`config.mk`:
```
export PLATFORM = asap7
export DESIGN_NAME = multi_channel_producer
export DESIGN_NICKNAME = d
export VERILOG_FILES = /design/src/rtl/multi_channel_producer_pkg.sv /design/src/rtl/multi_channel_producer_channel.sv /design/src/rtl/multi_channel_producer.sv
export SDC_FILE = /design/constraint.sdc
export NUM_CORES = 1
export LEC_CHECK = 0
export ABC_AREA = 1
export BUFFER_PORTS_ARGS = -buffer_cell BUFx2_ASAP7_75t_R
export CORE_MARGIN = 2.5
export CORE_UTILIZATION = 45
export CORNER = TC
export CTS_CLUSTER_DIAMETER = 15
export DETAILED_ROUTE_END_ITERATION = 10
export PLACE_DENSITY = 0.69
export RECOVER_POWER = 100
export REMOVE_ABC_BUFFERS = 1
export SLEW_MARGIN = 20
export SYNTH_ARGS = -nofsm -noshare
export SYNTH_HDL_FRONTEND = slang
export SYNTH_SLANG_ARGS = --single-unit
export TNS_END_PERCENT = 50
```
`constraint.sdc`:
```
# times in ps, capacitances in fF
create_clock -name clk -period 365 [get_ports clk]
set_input_delay 36.5 -clock clk [delete_from_list [all_inputs] [get_ports clk]]
set_output_delay 36.5 -clock clk [all_outputs]
set_load 5 [all_outputs]
```
`src/rtl/multi_channel_producer_pkg.sv`:
```
// Shared types and defaults for the multi-channel producer: default widths and flush FSM encoding.
package multi_channel_producer_pkg;

    localparam int DEF_ADDRESS_WIDTH = 8;
    localparam int DEF_ID_WIDTH      = 8;
    localparam int CHAN_SEL_W        = 4;

    typedef enum logic [1:0] {
        FLUSH_IDLE  = 2'd0,
        FLUSH_WAIT  = 2'd1,
        FLUSH_ISSUE = 2'd2
    } flush_state_e;

endpackage

```
`src/rtl/multi_channel_producer_channel.sv`:
```
// One producer lane: stride-stepped address and channel-tagged sequence ID, advancing on advance_i.
module producer_channel #(
    parameter int ADDRESS_WIDTH = 8,
    parameter int ID_WIDTH      = 8,
    parameter int SEQ_WIDTH     = 4,
    parameter int ADDR_STRIDE   = 4
) (
    input  logic                          clk,
    input  logic                          reset_n,
    input  logic                          advance_i,
    input  logic [ID_WIDTH-SEQ_WIDTH-1:0] tag_i,
    output logic [ADDRESS_WIDTH-1:0]      addr_o,
    output logic [ID_WIDTH-1:0]           id_o,
    output logic                          valid_o
);

    logic [ADDRESS_WIDTH-1:0] addr_q, addr_d;
    logic [SEQ_WIDTH-1:0]     seq_q, seq_d;
    logic [ID_WIDTH-1:0]      id_q, id_d;
    logic                     valid_q;

    // Sequence wraps inside its own field; the tag is never carried into.
    always_comb begin
        addr_d = addr_q + ADDRESS_WIDTH'(ADDR_STRIDE);
        seq_d  = seq_q + SEQ_WIDTH'(1);
        id_d   = {tag_i, seq_d};
    end

    always_ff @(posedge clk or negedge reset_n) begin
        if (!reset_n) begin
            addr_q  <= '0;
            seq_q   <= '0;
            id_q    <= '0;
            valid_q <= 1'b0;
        end else if (advance_i) begin
            addr_q  <= addr_d;
            seq_q   <= seq_d;
            id_q    <= id_d;
            valid_q <= 1'b1;
        end
    end

    assign addr_o  = addr_q;
    assign id_o    = id_q;
    assign valid_o = valid_q;

endmodule

```
`src/rtl/multi_channel_producer.sv`:
```
// N-channel transaction generator with a programmable, optionally delayed flush command port.
module multi_channel_producer
    import multi_channel_producer_pkg::*;
#(
    parameter int NUM_CHANNELS  = 2,
    parameter int ADDRESS_WIDTH = DEF_ADDRESS_WIDTH,
    parameter int ID_WIDTH      = DEF_ID_WIDTH,
    parameter int SEQ_WIDTH     = 4,
    parameter int ADDR_STRIDE   = 4,
    parameter int DELAY_WIDTH   = 6
) (
    input  logic                               clk,
    input  logic                               reset_n,
    input  logic                               enable,
    input  logic [NUM_CHANNELS-1:0]            in_stall,
    output logic [NUM_CHANNELS*ADDRESS_WIDTH-1:0] out_address,
    output logic [NUM_CHANNELS*ID_WIDTH-1:0]   out_id,
    output logic [NUM_CHANNELS-1:0]            out_valid,
    output logic [NUM_CHANNELS-1:0]            flush,
    output logic [NUM_CHANNELS*ID_WIDTH-1:0]   flush_id,
    input  logic                               flush_cmd_valid,
    output logic                               flush_cmd_ready,
    input  logic [CHAN_SEL_W-1:0]              flush_cmd_chan,
    input  logic [ID_WIDTH-1:0]                flush_cmd_id,
    input  logic [DELAY_WIDTH-1:0]             flush_cmd_delay,
    output logic                               flush_err
);

    localparam int TAG_W = ID_WIDTH - SEQ_WIDTH;
    localparam logic [CHAN_SEL_W-1:0] NCH = CHAN_SEL_W'(NUM_CHANNELS);

    flush_state_e                     state_q, state_d;
    logic [DELAY_WIDTH-1:0]           cnt_q, cnt_d;
    logic [CHAN_SEL_W-1:0]            chan_q, chan_d;
    logic [ID_WIDTH-1:0]              fid_q, fid_d;
    logic                             err_q, err_d;
    logic [NUM_CHANNELS-1:0]          flush_q, flush_d;
    logic [NUM_CHANNELS*ID_WIDTH-1:0] flush_id_q, flush_id_d;
    logic [NUM_CHANNELS-1:0]          hold;

    assign flush_cmd_ready = (state_q == FLUSH_IDLE);

    always_comb begin
        state_d = state_q;
        cnt_d   = cnt_q;
        chan_d  = chan_q;
        fid_d   = fid_q;
        err_d   = 1'b0;
        case (state_q)
            FLUSH_IDLE: begin
                if (flush_cmd_valid) begin
                    chan_d = flush_cmd_chan;
                    fid_d  = flush_cmd_id;
                    if (flush_cmd_chan >= NCH) begin
                        err_d = 1'b1;
                    end else if (flush_cmd_delay == '0) begin
                        state_d = FLUSH_ISSUE;
                    end else begin
                        state_d = FLUSH_WAIT;
                        cnt_d   = flush_cmd_delay;
                    end
                end
            end
            FLUSH_WAIT: begin
                cnt_d = cnt_q - DELAY_WIDTH'(1);
                if (cnt_q == DELAY_WIDTH'(1)) state_d = FLUSH_ISSUE;
            end
            FLUSH_ISSUE: state_d = FLUSH_IDLE;
            default:     state_d = FLUSH_IDLE;
        endcase
    end

    // Pulse outputs are registered from the next state so they line up with the ISSUE cycle.
    always_comb begin
        flush_d    = '0;
        flush_id_d = '0;
        for (int c = 0; c < NUM_CHANNELS; c++) begin
            if (state_d == FLUSH_ISSUE && chan_d == CHAN_SEL_W'(c)) begin
                flush_d[c]                          = 1'b1;
                flush_id_d[c*ID_WIDTH +: ID_WIDTH]  = fid_d;
            end
        end
    end

    always_ff @(posedge clk or negedge reset_n) begin
        if (!reset_n) begin
            state_q    <= FLUSH_IDLE;
            cnt_q      <= '0;
            chan_q     <= '0;
            fid_q      <= '0;
            err_q      <= 1'b0;
            flush_q    <= '0;
            flush_id_q <= '0;
        end else begin
            state_q    <= state_d;
            cnt_q      <= cnt_d;
            chan_q     <= chan_d;
            fid_q      <= fid_d;
            err_q      <= err_d;
            flush_q    <= flush_d;
            flush_id_q <= flush_id_d;
        end
    end

    assign flush     = flush_q;
    assign flush_id  = flush_id_q;
    assign flush_err = err_q;

    for (genvar g = 0; g < NUM_CHANNELS; g++) begin : g_chan
        assign hold[g] = (state_q == FLUSH_ISSUE) && (chan_q == CHAN_SEL_W'(g));

        producer_channel #(
            .ADDRESS_WIDTH (ADDRESS_WIDTH),
            .ID_WIDTH      (ID_WIDTH),
            .SEQ_WIDTH     (SEQ_WIDTH),
            .ADDR_STRIDE   (ADDR_STRIDE)
        ) u_chan (
            .clk       (clk),
            .reset_n   (reset_n),
            .advance_i (enable && !in_stall[g] && !hold[g]),
            .tag_i     (TAG_W'(g + 1)),
            .addr_o    (out_address[g*ADDRESS_WIDTH +: ADDRESS_WIDTH]),
            .id_o      (out_id[g*ID_WIDTH +: ID_WIDTH]),
            .valid_o   (out_valid[g])
        );
    end

endmodule
```
==> results of run 1 <==
==> cell type report <==
type | instances | area (µm²) | area share, %
clock inverters | 3 | 0.219 | 0.377
tie cells | 71 | 3.11 | 5.35
clock buffers | 12 | 1.14 | 1.96
well taps | 74 | 2.16 | 3.71
flip-flops and latches | 61 | 23.1 | 39.8
repair buffers | 73 | 5.34 | 9.19
inverters | 74 | 3.27 | 5.62
multi-input cells | 172 | 19.7 | 34.0
==> where the power goes <==
group | internal (µW) | total [µW] | switching [µW]
Clock | 53.4 | 125 | 71.1
Combinational | 188 | 458 | 270
Sequential | 256 | 310 | 54.2
Total | 497 | 892 | 395
==> metal layers <==
layer / vias up / global-route usage (%) / part of all wire (%)
M2: 1549 / 9.59 / 36
M4: 53 / 2.60 / 9.4
M7: - / 0 / 0
M1: 1172 / - / -
M3: 135 / 9.32 / 48
M6: 0 / 0 / 0
M5: 0 / 2.07 / 6.4
==> sequential cells by signal, indices dropped and copies added, names as in the netlist <==
name                   flops
flush                      2
g_chan.u_chan.valid_o      2
chan_q                     4
flush_err                  1
g_chan.u_chan.id_o         2
cnt_q                      6
fid_q                      8
g_chan.u_chan.addr_o      12
g_chan.u_chan.seq_q        6
state_q                    2
flush_id                  16
==> cell usage after synthesis, drive strengths merged <==
| master | count |
|---|---|
| AOI21 | 6 |
| NOR3 | 19 |
| XOR2 | 20 |
| NAND2 | 29 |
| AND3 | 4 |
| OA21 | 11 |
| NAND3 | 5 |
| AO21 | 19 |
| BUF | 23 |
| AND2 | 7 |
| XNOR2 | 1 |
| TIEHI | 1 |
| INV | 74 |
| DFFASRHQN | 61 |
| OAI21 | 22 |
| OR2 | 4 |
| TIELO | 1 |
| NOR2 | 25 |
==> how the worst min path moves through the flow <==
| stage | to | slack, ps | cells after the start |
|---|---|---|---|
| floorplan | chan_q[0]$_DFF_PN0_ | 15 | 0 |
| global placement | g_chan[0].u_chan.valid_o$_DFFE_PN0P_ | 55 | 1 |
| detailed placement | g_chan[0].u_chan.valid_o$_DFFE_PN0P_ | 56 | 1 |
| CTS | chan_q[0]$_DFF_PN0_ | 2 | 3 |
| global route | g_chan[1].u_chan.id_o[3]$_DFFE_PN0P_ | 2 | 2 |
| finish | g_chan[1].u_chan.id_o[3]$_DFFE_PN0P_ | 2 | 2 |
==> metrics by stage <==
stage | setup WS, ps | total power, µW | instance area [µm²]
after floorplan | 40.7 | 698 | 49.3
after global placement | 80.1 | 777 | 56.5
after detailed placement | 73.1 | 781 | 56.5
after CTS | 67.4 | 903 | 58.1
after global routing | 28.0 | 931 | 58.1
final | 42.0 | 892 | 58.1
==> logic make-up after synthesis <==
| kind of cell | Yosys count | share of synthesized area, % |
|---|---|---|
| AO/OA/AOI/OAI | 58 | 12.5 |
| other | 2 | 0.180 |
| flip-flops | 61 | 47.7 |
| AND/OR/NAND/NOR | 93 | 21.4 |
| XOR/XNOR | 21 | 6.95 |
| buffers and inverters | 97 | 11.3 |
==> summary.md, run 1 <==
| Metric | Value |
|---|---|
| DRC | `0` |
| Post-Layout Cell Count | `540` |
| Max Cap Viol | `0` |
| Final hold slack | `1.72 ps` |
| Filler cell count | `570` |
| Critical path depth | `7` |
| M3 WL | `432 µm` |
| Starting Density | `47.1%` |
| Min Clock Period, post-route | `323 ps` |
| Synthesized area | `about 48 µm²` |
| Worst path slowest cell | `DFFASRHQNx1` |
| CTS tree | `built` |
| Pwr/cell area | `approximately 15000 mW/mm²` |
| Antenna diodes | `0` |
| Yosys warns | `1` |
| Crit path max-delay family | `buffers and inverters` |
| Wire length on M2 | `327 µm` |
| R2r endpoint | `flush_id[9]$_DFF_PN0_` |
| Die Y | `15.4 µm` |
| Drt first pass iters | `2` |
| Final setup vio count | `0` |
| Gate Count Post-Synth | `approximately 330` |
| Buffers on Ports | `67` |
| Area delta synth->final | `19.8%` |
| # clock sinks | `slightly above 60` |
| Post-CTS sizing | `0` |
| Clk_skew | `5.91 ps` |
| Placer congestion estimate | `0.498` |
| Area leader, netlist | `DFFASRHQNx1` |
| Htree depth | `3` |
| Flop2flop setup slack | `42 ps` |
| Vias per inst | `5.39` |
| Row count | `37` |
| CTS Buf Count | `9` |
| Avg Cell Area, Syn | `0.146 µm²` |
| Final period util | `88.5%` |
| Sequential area share after synthesis | `47.7%` |
| Nets | `just under 500` |
| Placed Instances | `521` |
| Most frequent CP cell | `NOR3x1` |
| Clk slew on worst S/H paths | `33 ps` |
| # hold bufs at CTS | `3` |
| Worst setup path endpoint | `flush_id[9]$_DFF_PN0_` |
| WP data required | `417 ps` |
| FF-to-FF path depth | `7` |
| Commonest non-fill, non-tap cells in the layout | `BUFx2, INVx1, DFFASRHQNx1, TIEHIx1, NAND2x1` |
| Bufs on Longest Clock Path | `2` |
| Layout cell share with drive strength beyond 1 | `29.6%` |
| Fin. max-slew vios | `0` |
| Worst setup SP type | `flop` |
| # IOs | `78` |
| Post-DP HPWL | `733 µm` |
| Setup TNS | `0 ps` |
| Max_slew headroom | `around 52%` |
| Width of the chip | `15.4 µm` |
| Worst Setup SP | `state_q[1]$_DFF_PN0_` |
| Setup Fix Bufs, Post-CTS | `0` |
| Synth cell types | `25` |
| CP max FO | `18` |
| DR vias | `2909` |
| Synth Register Bits | `61` |
| Largest net degree at the start of global routing | `35` |
| Full die area | `between 200 and 250 µm²` |
| Antenna-violating nets left | `0` |
| Setup CP Type | `reg2reg` |
| Final core utilization | `~56%` |
| Status | `complete, no violations` |
| Crit path buf inv count | `3` |
| Root Buffer | `BUFx2` |
| Delay of the slowest critical-path stage | `between 80 and 90 ps` |
| Top post-synthesis cells by area | `DFFASRHQNx1, XOR2x2, INVx1` |
| Most common cell after layout, fill and taps aside | `BUFx2` |
| Total GRT Usage | `4.81%` |
| CP Capture Type | `flop` |
| Number of global-route vias before repair | `2923` |
| Global-route wire length before repair | `around 1400 µm` |
| M4 wire length | `85 µm` |
| Fmax | `slightly above 3000 MHz` |
| Final hold viol count | `0` |
| Critical path arrival | `~380 ps` |
| RSZ-0062 raised after global routing | `false` |
| Worst min path class | `in2async` |
| Wire per inst | `1.67 µm` |
| Maximum VDD drop | `5.85 mV` |
| Grt ovf | `0` |
| Overall routed net length | `903 µm` |
| Crit-path cells | `INVx2 -> NOR2x2 -> INVx1 -> NOR3x1 -> OAI21x1 -> BUFx3 -> NOR3x1` |
| Core area | `103 µm²` |
| Leakage | `approximately 0.035 µW` |
| Reg-to-reg critical path startpoint | `state_q[1]$_DFF_PN0_` |
| Worst-skew pair later-pin latency | `62 ps` |
| Yosys top cell area share | `47.7%` |
| Initial drt markers | `48` |
| Worst Tran Pin Value | `between 150 and 200 ps` |
Note: power is estimated with default switching activity, not from simulation.
==> inputs of run 2 (changes only) <==
--- a/config.mk
+++ b/config.mk
@@ -18,5 +18,7 @@
 export SLEW_MARGIN = 20
 export SYNTH_ARGS = -nofsm -noshare
 export SYNTH_HDL_FRONTEND = slang
+export SYNTH_HIERARCHICAL = 1
+export SYNTH_MINIMUM_KEEP_SIZE = 0
 export SYNTH_SLANG_ARGS = --single-unit
 export TNS_END_PERCENT = 50
==> run 2 against run 1 <==
Compared with the run above:
- synthesized cell count fell by 1.2%
- core utilization is 2.7 points higher
- combinational power decreased by 9.4%
- clock skew is essentially flat
- register-to-register slack better by 10 ps
- largest cell class unchanged
- largest power group unchanged
==> summary.md, run 2 <==
| Metric | Value |
|---|---|
| Status | `complete, no violations` |
| WP data required | `411 ps (-6 ps)` |
| Antenna diodes | `0 (unchanged)` |
| Nets | `520 (+7.0%)` |
| Vias per inst | `5.27 (-2.2%)` |
| Min Clock Period, post-route | `313 ps (-10.4 ps)` |
| Initial drt markers | `65 (+35%)` |
| Max Cap Viol | `0 (unchanged)` |
| Maximum VDD drop | `5.32 mV (-9.0%)` |
| Dpl ws | `72.9 ps (-0.157 ps)` |
| Antenna-violating nets left | `0 (unchanged)` |
| Buffers on Ports | `73 (+9.0%)` |
| Critical path arrival | `358 ps (-17 ps)` |
| Largest net degree at the start of global routing | `36 (+2.9%)` |
| Yosys top cell area share | `53.3% (+5.6 points)` |
| Post-CTS sizing | `0 (unchanged)` |
| Full die area | `238 µm² (+0.78%)` |
| Placed Instances | `543 (+4.2%)` |
| Drt first pass iters | `4 (+2)` |
| Fin worst setup slack | `52.4 ps (+10.4 ps)` |
| Synthesized area | `49.0 µm² (+1.1%)` |
| Fmax | `3200 MHz (+3.3%)` |
| Final hold viol count | `0 (unchanged)` |
| Pwr/cell area | `14800 mW/mm² (-3.7%)` |
| Root Buffer | `BUFx2` |
| Core area | `104 µm² (+0.52%)` |
| DRC | `0 (unchanged)` |
| Global-route wire length before repair | `1480 µm (+2.6%)` |
| Fin. max-slew vios | `0 (unchanged)` |
| Starting Density | `47.4% (+0.29 points)` |
| Die Y | `15.4 µm (+0.39%)` |
| Top post-synthesis cells by area | `DFFASRHQNx1, INVx1, NOR2x1` |
| Worst setup SP type | `flop` |
| DR vias | `3029 (+4.1%)` |
| Worst Setup SP | `state_q[0]$_DFF_PN0_` |
| Final period util | `85.6% (-2.8 points)` |
| Top cells by count, synth | `INVx1, DFFASRHQNx1, NOR2x1, AO21x1, NAND2x1` |
| Commonest non-fill, non-tap cells in the layout | `BUFx2, INVx1, TIEHIx1` |
| Setup CP Type | `reg2reg` |
| Synth Register Bits | `69 (+13%)` |
| CTS tree | `built` |
| Avg Cell Area, Syn | `0.150 µm² (+2.4%)` |
| Width of the chip | `15.4 µm (+0.39%)` |
| Setup TNS | `0 ps (unchanged)` |
| Htree depth | `3 (unchanged)` |
| Prevailing post-synth register cell | `DFFASRHQNx1` |
| Gate Count Post-Synth | `328 (-1.2%)` |
| Overall routed net length | `928 µm (+2.8%)` |
| CTS Buf Count | `9 (unchanged)` |
| # clock sinks | `69 (+13%)` |
| Row count | `37 (unchanged)` |
| Setup Fix Bufs, Post-CTS | `0 (unchanged)` |
| Sequential area share after synthesis | `53.3% (+5.6 points)` |
| Bufs on Longest Clock Path | `2 (unchanged)` |
| Worst min path class | `in2reg` |
| Number of global-route vias before repair | `2925 (+0.068%)` |
| Asr flop ratio synth | `100% (unchanged)` |
| Clk slew on worst S/H paths | `35 ps (+3 ps)` |
| Leakage | `0.0368 µW (+6.1%)` |
| Grt ovf | `0 (unchanged)` |
| Worst Tran Pin Value | `154 ps (+1.91 ps)` |
| Total GRT Usage | `4.83% (+0.021 points)` |
| Most common cell in the netlist | `INVx1` |
| Reg-to-reg critical path startpoint | `state_q[0]$_DFF_PN0_` |
| Hold Crit Start | `flush_cmd_id[4]` |
| # IOs | `78 (unchanged)` |
| Layout cell share with drive strength beyond 1 | `29.9% (+0.33 points)` |
| Area delta synth->final | `24.8%` |
| Worst-skew pair later-pin latency | `64 ps (+3 ps)` |
| Wire per inst | `1.61 µm (-3.5%)` |
| Area leader, netlist | `DFFASRHQNx1` |
| Clk_skew | `5.94 ps (+0.0267 ps)` |
| Post-DP HPWL | `740 µm (+0.91%)` |
| Yosys warns | `34 (+33)` |
| CP Capture Type | `flop` |
| Synth cell types | `33 (+32%)` |
| Most common cell after layout, fill and taps aside | `BUFx2` |
| Filler cell count | `625 (+9.6%)` |
| RSZ-0062 raised after global routing | `false` |
| Placer congestion estimate | `0.510 (+2.4%)` |
| Max reg flops | `16 (unchanged)` |
| # hold bufs at CTS | `9 (+6)` |
| Post-Layout Cell Count | `575 (+6.5%)` |
| Max_slew headroom | `51.7% (-0.60 points)` |
| Final setup vio count | `0 (unchanged)` |
| CP max FO | `13 (-5)` |
run 2: cell types whose count changed in the layout (fill, tap and decap cells not counted), sizes merged, moves of 5 or more:
cell	previous run	this run
BUF	85	103
DFFASRHQN	61	69
NOR3	19	3
INV	77	93
XOR2	20	15
OAI21	22	10
NAND2	29	23
NOR2	25	36
TIEHI	61	71
OR3	0	8
AOI21	6	1
run 2: final timing paths:
check                                                              end  slack (ps)  cells past startpoint
min in group asynchronous       g_chan[0].u_chan/addr_o[6]$_DFFE_PN0P_           9                      2
worst min register to register    g_chan[1].u_chan/valid_o$_DFFE_PN0P_          54                      1
max in group asynchronous                         cnt_q[5]$_DFFE_PN0P_         213                      3
worst max-delay path            g_chan[1].u_chan/addr_o[6]$_DFFE_PN0P_          52                      7
worst max register to register  g_chan[1].u_chan/addr_o[6]$_DFFE_PN0P_          52                      7
worst min-delay path                                fid_q[4]$_DFF_PN0_           5                      4
run 2: critical path: stages, from the launching register on:
cell	delay, ps
DFFASRHQNx1	75
INVx1	24
OR3x1	31
OA211x2	54
INVx1	36
NOR3x2	25
NAND2x1	24
XOR2x1	23
run 2: layout make-up:
| class | instances | area [µm²] | area share, % |
|---|---|---|---|
| inverters | 89 | 4.01 | 6.55 |
| flip-flops and latches | 69 | 26.2 | 42.7 |
| clock buffers | 12 | 1.21 | 1.98 |
| multi-input cells | 155 | 17.1 | 28.0 |
| tie cells | 81 | 3.54 | 5.79 |
| well taps | 74 | 2.16 | 3.53 |
| repair buffers | 91 | 6.65 | 10.9 |
| clock inverters | 4 | 0.350 | 0.572 |
run 2: through the flow:
| stage | utilization, % | instance area (µm²) | hold slack, ps | power [µW] |
|---|---|---|---|---|
| after floorplan | - | 51.5 | 15.3 | 694 |
| after global routing | 59.1 | 61.2 | 0.126 | 945 |
| final | 59.1 | 61.2 | 5.29 | 905 |
| after CTS | 59.3 | 61.4 | 0.336 | 926 |
| after global placement | 57.2 | 59.2 | 56.5 | 779 |
| after detailed placement | 57.2 | 59.2 | 56.0 | 785 |
run 2: power by group:
part | internal, µW | switching, µW
Clock | 59.8 | 82.1
Sequential | 289 | 59.4
Combinational | 166 | 248
Total | 515 | 390
run 2: routing by layer:
layer | share of wire [%] | track usage (%) | vias up | wire length, µm
M3 | 47 | 9.00 | 137 | 437
M7 | 0 | 0 | - | 0
M2 | 36 | 9.60 | 1640 | 331
M1 | - | - | 1203 | -
M5 | 6.1 | 2.50 | 0 | 57
M6 | 0 | 0 | 0 | 0
M4 | 11 | 2.70 | 49 | 101
run 2: kinds of logic after synthesis:
kind of cell	Yosys count	synth area share, %
XOR/XNOR	19	6.39
other	6	0.535
flip-flops	69	53.3
AND/OR/NAND/NOR	89	19.6
buffers and inverters	98	10.2
AO/OA/AOI/OAI	47	9.90
